--- src/rtl/latch_write_sequencer_pkg.sv ---
// ============================================================================
// Module : latch_write_sequencer_pkg
// Brief  : Shared FSM state encoding, default timing constants and a helper
//          function for the latch write sequencer.
// Rev    : 1.0
// ============================================================================
`default_nettype none

package latch_write_sequencer_pkg;

    typedef enum logic [1:0] {
        ST_IDLE  = 2'd0,
        ST_SETUP = 2'd1,
        ST_PULSE = 2'd2,
        ST_HOLD  = 2'd3
    } state_t;

    localparam int C_DEF_N_REQ     = 4;
    localparam int C_DEF_WIDTH     = 8;
    localparam int C_DEF_SETUP_CYC = 1;
    localparam int C_DEF_PULSE_CYC = 2;
    localparam int C_DEF_HOLD_CYC  = 1;

    function automatic int max3(input int a, input int b, input int c);
        int m;
        m = (a > b) ? a : b;
        return (m > c) ? m : c;
    endfunction

endpackage

`default_nettype wire

--- src/rtl/latch_write_sequencer_rr_arbiter.sv ---
// ============================================================================
// Module : latch_write_sequencer_rr_arbiter
// Brief  : Combinational round-robin arbiter; searches upward from ptr.
// Rev    : 1.0
// ============================================================================
`default_nettype none

module latch_write_sequencer_rr_arbiter #(
    parameter int N_REQ = 4,
    parameter int PW    = (N_REQ > 1) ? $clog2(N_REQ) : 1
) (
    input  logic [N_REQ-1:0] req,
    input  logic [PW-1:0]    ptr,
    output logic [N_REQ-1:0] winner
);

    logic          found;
    logic [PW-1:0] idx;

    always_comb begin
        winner = '0;
        found  = 1'b0;
        idx    = '0;
        for (int i = 0; i < N_REQ; i++) begin
            idx = PW'((int'(ptr) + i) % N_REQ);
            if (!found && req[idx]) begin
                winner[idx] = 1'b1;
                found       = 1'b1;
            end
        end
    end

endmodule

`default_nettype wire

--- src/rtl/latch_write_sequencer.sv ---
// ============================================================================
// Module : latch_write_sequencer
// Brief  : Arbitrates N_REQ writers onto one latch bank and sequences
//          D setup -> EN pulse -> D hold so D never moves while EN is high.
// Rev    : 1.0
// ============================================================================
`default_nettype none

module latch_write_sequencer
    import latch_write_sequencer_pkg::*;
#(
    parameter int N_REQ     = C_DEF_N_REQ,
    parameter int WIDTH     = C_DEF_WIDTH,
    parameter int SETUP_CYC = C_DEF_SETUP_CYC,
    parameter int PULSE_CYC = C_DEF_PULSE_CYC,
    parameter int HOLD_CYC  = C_DEF_HOLD_CYC
) (
    input  logic                   clk,
    input  logic                   rst,
    input  logic [N_REQ-1:0]       req,
    input  logic [N_REQ*WIDTH-1:0] wdata,
    output logic [N_REQ-1:0]       gnt,
    output logic [N_REQ-1:0]       done,
    output logic                   busy,
    output logic [WIDTH-1:0]       d,
    output logic                   en
);

    localparam int PW = (N_REQ > 1) ? $clog2(N_REQ) : 1;
    localparam int CW = $clog2(max3(SETUP_CYC, PULSE_CYC, HOLD_CYC) + 1);

    if (N_REQ < 2 || SETUP_CYC < 1 || PULSE_CYC < 1 || HOLD_CYC < 1) begin : g_param_check
        $error("latch_write_sequencer: illegal parameters");
    end

    state_t           state_q, state_d;
    logic [CW-1:0]    cnt_q, cnt_d;
    logic [PW-1:0]    ptr_q, ptr_d;
    logic [PW-1:0]    win_idx_q, win_idx_d;
    logic [N_REQ-1:0] gnt_q, gnt_d;
    logic [N_REQ-1:0] done_q, done_d;
    logic             busy_q, busy_d;
    logic [WIDTH-1:0] d_q, d_d;
    logic             en_q, en_d;

    logic [N_REQ-1:0] arb_winner;
    logic [PW-1:0]    arb_idx;
    logic [WIDTH-1:0] arb_data;
    logic [PW-1:0]    ptr_next;

    latch_write_sequencer_rr_arbiter #(
        .N_REQ (N_REQ),
        .PW    (PW)
    ) u_arb (
        .req    (req),
        .ptr    (ptr_q),
        .winner (arb_winner)
    );

    always_comb begin
        arb_idx  = '0;
        arb_data = '0;
        for (int i = 0; i < N_REQ; i++) begin
            if (arb_winner[i]) begin
                arb_idx  = PW'(i);
                arb_data = wdata[i*WIDTH +: WIDTH];
            end
        end
    end

    assign ptr_next = (win_idx_q == PW'(N_REQ - 1)) ? '0 : win_idx_q + PW'(1);

    always_comb begin
        state_d   = state_q;
        cnt_d     = cnt_q;
        ptr_d     = ptr_q;
        win_idx_d = win_idx_q;
        gnt_d     = gnt_q;
        done_d    = '0;
        busy_d    = busy_q;
        d_d       = d_q;
        en_d      = en_q;
        unique case (state_q)
            ST_IDLE: begin
                if (|req) begin
                    state_d   = ST_SETUP;
                    cnt_d     = CW'(SETUP_CYC - 1);
                    gnt_d     = arb_winner;
                    win_idx_d = arb_idx;
                    d_d       = arb_data;
                    busy_d    = 1'b1;
                end
            end
            ST_SETUP: begin
                if (cnt_q == '0) begin
                    state_d = ST_PULSE;
                    cnt_d   = CW'(PULSE_CYC - 1);
                    en_d    = 1'b1;
                end else begin
                    cnt_d = cnt_q - CW'(1);
                end
            end
            ST_PULSE: begin
                if (cnt_q == '0) begin
                    state_d = ST_HOLD;
                    cnt_d   = CW'(HOLD_CYC - 1);
                    en_d    = 1'b0;
                    // A one-cycle HOLD makes the entry cycle the final one.
                    if (HOLD_CYC == 1) begin
                        done_d = gnt_q;
                    end
                end else begin
                    cnt_d = cnt_q - CW'(1);
                end
            end
            ST_HOLD: begin
                if (cnt_q == '0) begin
                    state_d = ST_IDLE;
                    gnt_d   = '0;
                    busy_d  = 1'b0;
                    ptr_d   = ptr_next;
                end else begin
                    cnt_d = cnt_q - CW'(1);
                    if (cnt_q == CW'(1)) begin
                        done_d = gnt_q;
                    end
                end
            end
            default: state_d = ST_IDLE;
        endcase
    end

    always_ff @(posedge clk or posedge rst) begin
        if (rst) begin
            state_q   <= ST_IDLE;
            cnt_q     <= '0;
            ptr_q     <= '0;
            win_idx_q <= '0;
            gnt_q     <= '0;
            done_q    <= '0;
            busy_q    <= 1'b0;
            d_q       <= '0;
            en_q      <= 1'b0;
        end else begin
            state_q   <= state_d;
            cnt_q     <= cnt_d;
            ptr_q     <= ptr_d;
            win_idx_q <= win_idx_d;
            gnt_q     <= gnt_d;
            done_q    <= done_d;
            busy_q    <= busy_d;
            d_q       <= d_d;
            en_q      <= en_d;
        end
    end

    assign gnt  = gnt_q;
    assign done = done_q;
    assign busy = busy_q;
    assign d    = d_q;
    assign en   = en_q;

endmodule

`default_nettype wire

--- config.mk ---
export PLATFORM = ihp-sg13g2
export DESIGN_NAME = latch_write_sequencer
export DESIGN_NICKNAME = d
export VERILOG_FILES = /design/src/rtl/latch_write_sequencer_pkg.sv /design/src/rtl/latch_write_sequencer_rr_arbiter.sv /design/src/rtl/latch_write_sequencer.sv
export SDC_FILE = /design/constraint.sdc
export NUM_CORES = 1
export LEC_CHECK = 0
export BUFFER_PORTS_ARGS = -buffer_cell sg13g2_buf_2
export CAP_MARGIN = 10
export CORE_MARGIN = 25
export CORE_UTILIZATION = 49
export CTS_BUF_LIST = sg13g2_buf_2
export CTS_CLUSTER_DIAMETER = 30
export DETAILED_ROUTE_END_ITERATION = 8
export PLACE_DENSITY = 0.8
export SYNTH_ARGS = -nofsm -noshare
export SYNTH_HDL_FRONTEND = slang
export SYNTH_SLANG_ARGS = --single-unit
--- constraint.sdc ---
create_clock -name clk -period 1.3 [get_ports clk]
set_input_delay 0.13 -clock clk [delete_from_list [all_inputs] [get_ports clk]]
set_output_delay 0.13 -clock clk [all_outputs]
set_load 0.1 [all_outputs]
==> impl_metrics.env, run 1 <==
export IMPL_worst_slew_pin_slew_ns=0.293
export IMPL_p_seq_share_pct=46.6
export IMPL_antenna_found_initial=0
export IMPL_synth_cell_types=27
export IMPL_leakage_uw=0.128
export IMPL_setup_tns_ns=0
export IMPL_switching_share_pct=42.3
export IMPL_maxSlewHeadroom_pct=88.3
export IMPL_cpMaxStageDelayCell="dfrbpq_1"
export IMPL_worstPathArrival_ns=1.27
export IMPL_multiInputGateArea_um2=924
export IMPL_gp_congestion=0.543
export IMPL_hold_violations=0
export IMPL_rsz0062_at_grt="no"
export IMPL_peakVddDrop_uv=14400
export IMPL_grt_max_degree=9
export IMPL_cts_max_path_buffers=2
export IMPL_combinationalPowerShare_pct=46.5
export IMPL_critPathLaunchType="register"
export IMPL_critPathMaxStageDelay_ns=0.28
export IMPL_netlist_area_um2=2430
export IMPL_h_tree_depth=2
export IMPL_grt_pass1_wl_um=8340
export IMPL_skew_ns=0.00804
export IMPL_path_cells="buf_1 > nor2b_1 > o21ai_1 > nor2b_2 > buf_1 > a22oi_1 > a22oi_1"
export IMPL_overflow=0
export IMPL_grt_pass1_vias=1279
export IMPL_powerDensity_nw_per_um2=1210
export IMPL_startpoint="ptr_q[1]"
export IMPL_routedWlPerCell_um=26.3
export IMPL_drv_fanout=0
export IMPL_drtAntennaViolNets=0
export IMPL_yosys_warnings=1
export IMPL_muxShareOfSynthArea_pct=0.748
export IMPL_dr_first_iter_drc_count=79
export IMPL_hp_start="wdata[3]"
export IMPL_synth_compound_area_share_pct=20.5
export IMPL_clock_power_share_pct=6.9
export IMPL_hp_class="in -> reg"
export IMPL_regArea_um2=1270
export IMPL_syn_to_final_growth_pct=22.1
export IMPL_synth_seq_cells=26
export IMPL_timing_max_cap_violations=0
export IMPL_min_period_over_period_pct=91.4
export IMPL_cts_resized=0
export IMPL_cts_tree="done"
export IMPL_clkTransAtPathRegs_ns=0.08
export IMPL_setup_viol=0
export IMPL_clk_latency_ns=0.20
export IMPL_hold_buffers=0
export IMPL_diodes=0
export IMPL_dieArea_um2=14500
export IMPL_drv_slew=0
export IMPL_p_int_uw=2060
export IMPL_status="finished clean"
export IMPL_wl_um=5420
export IMPL_dp_hpwl_um=4440
export IMPL_criticalPathCategory="reg -> reg"
export IMPL_taps=0
export IMPL_final_nets=244
export IMPL_start_util_pct=51.2
export IMPL_drc=0
export IMPL_netlist_instances=138
export IMPL_crit_fanout=8
export IMPL_dr_pass1_iters=4
export IMPL_fp_row_count=18
export IMPL_synth_fp_nets=176
export IMPL_crit_path_end_kind="register"
export IMPL_clkSinkCount=26
export IMPL_drive_gt1_share_pct=32.5
export IMPL_dieHeight_um=120
export IMPL_fin_ws_ns=0.112
export IMPL_numCtsBuffers=5
export IMPL_power_switching_uw=1510
export IMPL_min_period_ns=1.19
export IMPL_cts_root_buf="buf_2"
export IMPL_worstPathRequired_ns=1.38
export IMPL_cts_setup_buffers=0
export IMPL_fp_dieW_um=120
export IMPL_synth_seq_area_share_pct=52.5
export IMPL_grt_usage_pct=5.26
export IMPL_fp_coreArea_um2=4740
export IMPL_io_buffers=55
export IMPL_synth_comb_area_leader="compound AO/OA/AOI/OAI gates"
export IMPL_pre_cts_ws_ns=0.133
export IMPL_viasPerCell=6.00
export IMPL_io_pins=56
export IMPL_synthXorXnorAreaFrac_pct=1.20
export IMPL_max_freq_mhz=842
export IMPL_synth_simple_area_share_pct=15.6
export IMPL_fillers=245
export IMPL_rr_startpoint="ptr_q[1]"
export IMPL_syn_area_per_cell_um2=17.6
export IMPL_num_vias=1236
## power groups by stage
| stage | clock, uW | combinational, uW | sequential (uW) |
|---|---|---|---|
| final | 245 | 1660 | 1660 |
| after global placement | 0 | 1640 | 1680 |
| after global routing | 288 | 1780 | 1700 |
| after CTS | 255 | 1670 | 1670 |
| after detailed placement | 0 | 1670 | 1690 |
| after floorplan | 0 | 692 | 2370 |
## cell families after synthesis
| logic type | after synthesis |
|---|---|
| AO/OA/AOI/OAI | 44 |
| multiplexers | 1 |
| XOR/XNOR | 2 |
| buffers and inverters | 25 |
| AND/OR/NAND/NOR | 40 |
| flip-flops | 26 |
## registers in the layout, indices dropped and copies added (netlist names)
signal and cells:
gnt 4, done 4, win_idx_q 2, en 1, busy 1, state_q 2
cnt_q 2, d 8, ptr_q 2
## layout make-up
| class | count | area share (%) |
|---|---|---|
| sequential | 26 | 43.0 |
| clock inverter | 2 | 0.368 |
| clock buffer | 5 | 1.53 |
| multi-input combinational | 87 | 31.2 |
| timing repair buffer | 68 | 20.6 |
| inverter | 18 | 3.31 |
## critical path, delay by kind of cell, from the launching register on
kind	cells	cell delay, ns
compound gates	3	0.26
buf+inv	2	0.30
flops	1	0.28
simple gates	2	0.23
## synth_stat cells
| library cell | instances | area, um^2 |
|---|---|---|
| a21o_1 | 1 | 12.7 |
| a21oi_1 | 3 | 27.2 |
| a21oi_2 | 1 | 14.5 |
| a221oi_1 | 11 | 160 |
| a22oi_1 | 16 | 174 |
| and2_1 | 5 | 45.4 |
| buf_1 | 1 | 7.26 |
| buf_4 | 2 | 29.0 |
| buf_8 | 4 | 94.3 |
| dfrbpq_1 | 26 | 1270 |
| inv_1 | 18 | 98.0 |
| mux2_1 | 1 | 18.1 |
| nand2_1 | 6 | 43.5 |
| nand2b_1 | 2 | 18.1 |
| nand2b_2 | 1 | 14.5 |
| nand3_1 | 4 | 36.3 |
| nand3b_1 | 2 | 25.4 |
| nor2_1 | 5 | 36.3 |
| nor2_2 | 1 | 10.9 |
| nor2b_1 | 6 | 54.4 |
| nor2b_2 | 2 | 25.4 |
| nor3_1 | 3 | 27.2 |
| nor4_1 | 1 | 10.9 |
| nor4_2 | 1 | 21.8 |
| o21ai_1 | 12 | 109 |
| or2_1 | 1 | 9.07 |
| xnor2_1 | 2 | 29.0 |
## worst paths after layout
kind | end | slack [ns] | cells past startpoint
worst max register to register | d[2] | 0.11 | 7
max in group asynchronous | d[2] | 0.72 | 3
worst min register to register | done[2] | 0.29 | 1
min in group asynchronous | cnt_q[1] | 0.28 | 2
worst max-delay path | d[2] | 0.11 | 7
worst min-delay path | d[3] | 0.13 | 3
## layer usage
layer	wire [um]	vias up	GRT usage, %
Metal1	-	651	-
Metal3	2610	34	9.20
Metal5	29	-	0
Metal4	152	3	0
Metal2	2630	548	12.1
## through the flow
step	utilization (%)	std cells	hold WS, ns	instance area [um^2]	total power (uW)
2_1_floorplan	-	138	0.268	2430	3060
3_3_place_gp	61.3	199	0.278	2900	3320
3_5_place_dp	61.3	199	0.279	2900	3360
4_1_cts	62.5	206	0.116	2960	3590
5_1_grt	62.5	206	0.108	2960	3760
6_report	62.5	206	0.126	2960	3570
## placed cells by master, fill, tap and decap left out, types with 2 or more instances in the layout
cell / instances
nand2_1: 6
nor3_1: 3
xnor2_1: 2
buf_1: 12
nand3_1: 4
nand3b_1: 2
nor2b_1: 6
a21oi_1: 3
inv_1: 20
nor2_1: 5
buf_2: 60
dfrbpq_1: 26
and2_1: 5
o21ai_1: 12
nor2b_2: 2
a22oi_1: 16
a221oi_1: 11
nand2b_1: 2
(Power assumes the default switching activity.)
==> run 2, diff against run 1 <==
- clock period: 1.3 -> 1.1 ns (I/O delays scaled with it)
==> run 2 against run 1 <==
Sequential share of layout area shrank 0.98 points; count of clock-buffer cells in the layout unchanged; critical path depth is the same; via count rose by 3.6%; die area did not move; critical endpoint is now d[5]; utilization is 1.6 points higher; non-clock buffer count increased by 9; clock power grew 18%; total power increased by 21%; hold slack worse by 0.020 ns.
==> impl_metrics.env, run 2 (synthesis results as in run 1) <==
export IMPL_critPathMaxStageDelay_ns=0.23
export IMPL_power_switching_uw=1830
export IMPL_cts_max_path_buffers=2
export IMPL_antenna_found_initial=0
export IMPL_gp_congestion=0.550
export IMPL_final_nets=253
export IMPL_start_util_pct=51.2
export IMPL_p_total_uw=4310
export IMPL_max_freq_mhz=986
export IMPL_fin_ws_ns=0.0860
export IMPL_min_period_over_period_pct=92.2
export IMPL_wl_um=5720
export IMPL_fp_dieW_um=120
export IMPL_clk_latency_ns=0.20
export IMPL_pre_cts_ws_ns=0.00547
export IMPL_io_pins=56
export IMPL_leakage_uw=0.127
export IMPL_setup_tns_ns=0
export IMPL_powerDensity_nw_per_um2=1420
export IMPL_criticalPathCategory="reg -> reg"
export IMPL_fp_coreArea_um2=4740
export IMPL_drv_slew=0
export IMPL_path_cells="buf_2 > o21ai_1 > nand2_1 > a21oi_2 > buf_2 > a221oi_1 > a22oi_1"
export IMPL_drtAntennaViolNets=0
export IMPL_grt_pass1_vias=1305
export IMPL_timing_max_cap_violations=0
export IMPL_grt_pass1_wl_um=8640
export IMPL_fillers=225
export IMPL_grt_usage_pct=5.55
export IMPL_dr_pass1_iters=4
export IMPL_crit_path_end_kind="register"
export IMPL_switching_share_pct=42.4
export IMPL_wl_metal4_um=167
export IMPL_hold_buffers=0
export IMPL_syn_to_final_growth_pct=25.3
export IMPL_clkSinkCount=26
export IMPL_hold_violations=0
export IMPL_dp_hpwl_um=4750
export IMPL_num_vias=1281
export IMPL_p_int_uw=2480
export IMPL_h_tree_depth=2
export IMPL_routedWlPerCell_um=26.6
export IMPL_drive_gt1_share_pct=34.0
export IMPL_overflow=0
export IMPL_drc=0
export IMPL_clkTransAtPathRegs_ns=0.08
export IMPL_combinationalPowerShare_pct=47.5
export IMPL_dr_first_iter_drc_count=100
export IMPL_fin_util_pct=64.2
export IMPL_min_period_ns=1.01
export IMPL_io_buffers=55
export IMPL_worstPathRequired_ns=1.18
export IMPL_final_cell_mix="buf_2, dfrbpq_1, inv_1, buf_1, a22oi_1"
export IMPL_worstPathArrival_ns=1.09
export IMPL_wl_metal2_um=2960
export IMPL_fp_row_count=18
export IMPL_diodes=0
export IMPL_cts_root_buf="buf_2"
export IMPL_wl_metal3_um=2590
export IMPL_maxSlewHeadroom_pct=87.2
export IMPL_largest_register_ffs=8
export IMPL_worst_slew_pin_slew_ns=0.322
export IMPL_setup_viol=0
export IMPL_hp_class="in -> reg"
export IMPL_crit_family="compound AO/OA/AOI/OAI gates"
export IMPL_viasPerCell=5.96
export IMPL_path_buf_inv=2
export IMPL_dieArea_um2=14500
export IMPL_drv_fanout=0
export IMPL_clock_power_share_pct=6.7
export IMPL_critPathLaunchType="register"
export IMPL_grt_max_degree=9
export IMPL_peakVddDrop_uv=13800
export IMPL_path_common_cell="buf_2"
export IMPL_dieHeight_um=120
export IMPL_p_seq_share_pct=45.8
export IMPL_taps=0
export IMPL_status="finished clean"
export IMPL_numCtsBuffers=5
export IMPL_cpMaxStageDelayCell="dfrbpq_2"
export IMPL_cts_tree="done"
export IMPL_layout_commonest_cell="buf_2"
export IMPL_crit_fanout=8
export IMPL_skew_ns=0.00993
run 2: timing repair:
item / CTS / global route
cloned: 0 / 0
endpoints found under the setup margin: 1 / 8
setup buffers: 0 / 3
resized for setup: 1 / 6
pin swaps: 0 / 3
run 2: power groups by stage:
stage | Clock [uW] | Sequential [uW] | Combinational (uW)
4_1_cts | 294 | 1970 | 2020
5_1_grt | 334 | 2010 | 2200
3_3_place_gp | 0 | 1980 | 1950
3_5_place_dp | 0 | 1990 | 2020
2_1_floorplan | 0 | 2800 | 818
6_report | 290 | 1980 | 2050
run 2: path summary, 6_finish.rpt:
kind                          start  slack (ns)  cells after the start          to
min reg2reg                  gnt[3]        0.29                      1     done[3]
max in group asynchronous       rst        0.57                      3  state_q[1]
max reg2reg                ptr_q[1]        0.09                      7        d[5]
max                        ptr_q[1]        0.09                      7        d[5]
min                        wdata[6]        0.11                      3        d[6]
min in group asynchronous       rst        0.21                      2    cnt_q[0]
run 2: final cells by class:
cell class / count / area [um^2] / share of cell area, %
sequential: 26 / 1280 / 42.0
inverter: 18 / 98.0 / 3.22
multi-input combinational: 87 / 924 / 30.4
timing repair buffer: 77 / 684 / 22.5
clock buffer: 5 / 45.4 / 1.49
clock inverter: 2 / 10.9 / 0.358
run 2: tightest hold or removal path: stages:
cell,delay (ns)
buf_2,0.06
a22oi_1,0.06
a22oi_1,0.06
run 2: metal layers:
| layer | vias to the layer above | GRT usage (%) | part of all wire (%) |
|---|---|---|---|
| Metal1 | 670 | - | - |
| Metal2 | 572 | 13.8 | 52 |
| Metal3 | 39 | 8.95 | 45 |
| Metal4 | 0 | 0 | 2.9 |
| Metal5 | - | 0 | 0 |
run 2: per-stage QoR:
| step | hold slack (ns) | std cells | area [um^2] |
|---|---|---|---|
| detailed placement | 0.278 | 205 | 2940 |
| finish | 0.107 | 215 | 3040 |
| CTS | 0.0995 | 212 | 3000 |
| floorplan | 0.248 | 138 | 2430 |
| global route | 0.0944 | 215 | 3040 |
| global placement | 0.276 | 205 | 2940 |
==> run 3, diff against run 2 <==
- CTS_CLUSTER_SIZE: default -> 8
- PLACE_DENSITY: 0.8 -> 0.76
==> run 3 against run 2 <==
Final area is 0.90% lower; count of clock-buffer cells in the layout unchanged; hold slack worse by 0.0028 ns; critical endpoint is now d[3]; largest cell class unchanged; largest power group unchanged; highest routed layer unchanged.
==> impl_metrics.env, run 3 (synthesis results as in run 1) <==
export IMPL_wl_metal3_um=2650
export IMPL_grt_pass1_wl_um=8610
export IMPL_dr_first_iter_drc_count=84
export IMPL_status="finished clean"
export IMPL_dieArea_um2=14500
export IMPL_cts_setup_buffers=0
export IMPL_drive_gt1_share_pct=34.4
export IMPL_grt_usage_pct=5.55
export IMPL_layout_commonest_cell="buf_2"
export IMPL_placed_cells=205
export IMPL_viasPerCell=5.78
export IMPL_final_nets=250
export IMPL_io_pins=56
export IMPL_min_period_ns=1.02
export IMPL_maxSlewHeadroom_pct=87.9
export IMPL_taps=0
export IMPL_peakVddDrop_uv=11000
export IMPL_diodes=0
export IMPL_grt_max_degree=9
export IMPL_min_period_over_period_pct=92.7
export IMPL_crit_path_end_kind="register"
export IMPL_hold_path_cell_count=3
export IMPL_powerDensity_nw_per_um2=1420
export IMPL_skew_ns=0.00707
export IMPL_worst_slew_pin_slew_ns=0.303
export IMPL_dp_hpwl_um=4650
export IMPL_r2r_cells=6
export IMPL_hp_start="wdata[0]"
export IMPL_largest_register_ffs=8
export IMPL_routedWlPerCell_um=26.5
export IMPL_cts_max_path_buffers=2
export IMPL_syn_to_final_growth_pct=24.2
export IMPL_whs_endpoint="d[0]"
export IMPL_crit_fanout=5
export IMPL_antenna_found_initial=0
export IMPL_dieHeight_um=120
export IMPL_start_util_pct=51.2
export IMPL_instances_no_fill=212
export IMPL_hold_violations=0
export IMPL_drv_slew=0
export IMPL_setup_viol=0
export IMPL_drc=0
export IMPL_leakage_uw=0.125
export IMPL_worst_r2r_setup_slack_ns=0.08
export IMPL_p_total_uw=4270
export IMPL_hold_buffers=0
export IMPL_r2r_end="d[3]"
export IMPL_criticalPathCategory="reg -> reg"
export IMPL_clkSinkCount=26
export IMPL_overflow=0
export IMPL_gp_congestion=0.563
export IMPL_numCtsBuffers=5
export IMPL_cts_tree="done"
export IMPL_critPathLaunchType="register"
export IMPL_fp_coreArea_um2=4740
export IMPL_dr_pass1_iters=4
export IMPL_clk_latency_ns=0.20
export IMPL_grt_pass1_vias=1310
export IMPL_max_freq_mhz=981
export IMPL_clkTransAtPathRegs_ns=0.08
export IMPL_drtAntennaViolNets=0
export IMPL_num_vias=1225
export IMPL_wl_um=5620
export IMPL_timing_max_cap_violations=0
export IMPL_final_cell_mix="buf_2, dfrbpq_1, inv_1, a22oi_1, buf_1"
export IMPL_rsz0062_at_grt="no"
export IMPL_h_tree_depth=2
export IMPL_rr_startpoint="ptr_q[0]"
export IMPL_fp_row_count=18
export IMPL_io_buffers=55
export IMPL_cts_root_buf="buf_2"
export IMPL_wl_metal2_um=2860
export IMPL_worstPathArrival_ns=1.10
export IMPL_fp_dieW_um=120
export IMPL_wl_metal4_um=110
export IMPL_worstPathRequired_ns=1.18
export IMPL_drv_fanout=0
export IMPL_hp_class="in -> reg"
-- run 3: cell count changes in the layout (fill, tap and decap cells not counted), sizes merged --
cell / before / now
buf: 82 / 79
-- run 3: layout make-up --
class	instances	area (um^2)
timing repair buffer	74	657
fill	247	1720
multi-input combinational	87	924
clock buffer	5	45.4
clock inverter	2	10.9
inverter	18	98.0
sequential	26	1280
-- run 3: worst max-delay path by stage --
stage / cells after the start / start / endpoint
after floorplan: 7 / ptr_q[1] / d[0]
after global routing: 5 / state_q[1] / d[0]
after detailed placement: 6 / ptr_q[0] / d[2]
after global placement: 6 / ptr_q[0] / d[1]
final: 6 / ptr_q[0] / d[3]
after CTS: 7 / ptr_q[1] / d[2]
-- run 3: worst max-delay path, stage by stage, from the launching register on --
cell and delay (ns):
dfrbpq_2 0.23, inv_1 0.08, a221oi_1 0.17, nor2b_1 0.07, buf_1 0.09, a221oi_1 0.18, a22oi_1 0.08
-- run 3: power breakdown --
group          switching [uW]  internal [uW]
sequential                170           1810
clock                     188           97.0
combinational            1440            562
-- run 3: stage by stage --
| stage | area, um^2 | hold slack (ns) | utilization, % | worst slack (ns) | setup TNS [ns] |
|---|---|---|---|---|---|
| after floorplan | 2430 | 0.248 | - | 0.212 | 0 |
| after global placement | 2940 | 0.273 | 62.1 | 0.0582 | 0 |
| after detailed placement | 2940 | 0.275 | 62.1 | -0.0154 | -0.0406 |
| after CTS | 3000 | 0.0956 | 63.4 | 0.0101 | 0 |
| after global routing | 3010 | 0.0852 | 63.6 | 0.00200 | 0 |
| final | 3010 | 0.104 | 63.6 | 0.0802 | 0 |
-- run 3: timing repair --
action | CTS | global route
resized for setup | 1 | 4
setup endpoints to repair | 7 | 9
pin swaps | 0 | 1
-- run 3: layer usage --
layer / vias up / global-route usage (%) / part of all wire, %
Metal3: 30 / 9.05 / 47
Metal2: 532 / 13.5 / 51
Metal1: 663 / - / -
Metal4: 0 / 0.198 / 2.0
Metal5: - / 0 / 0
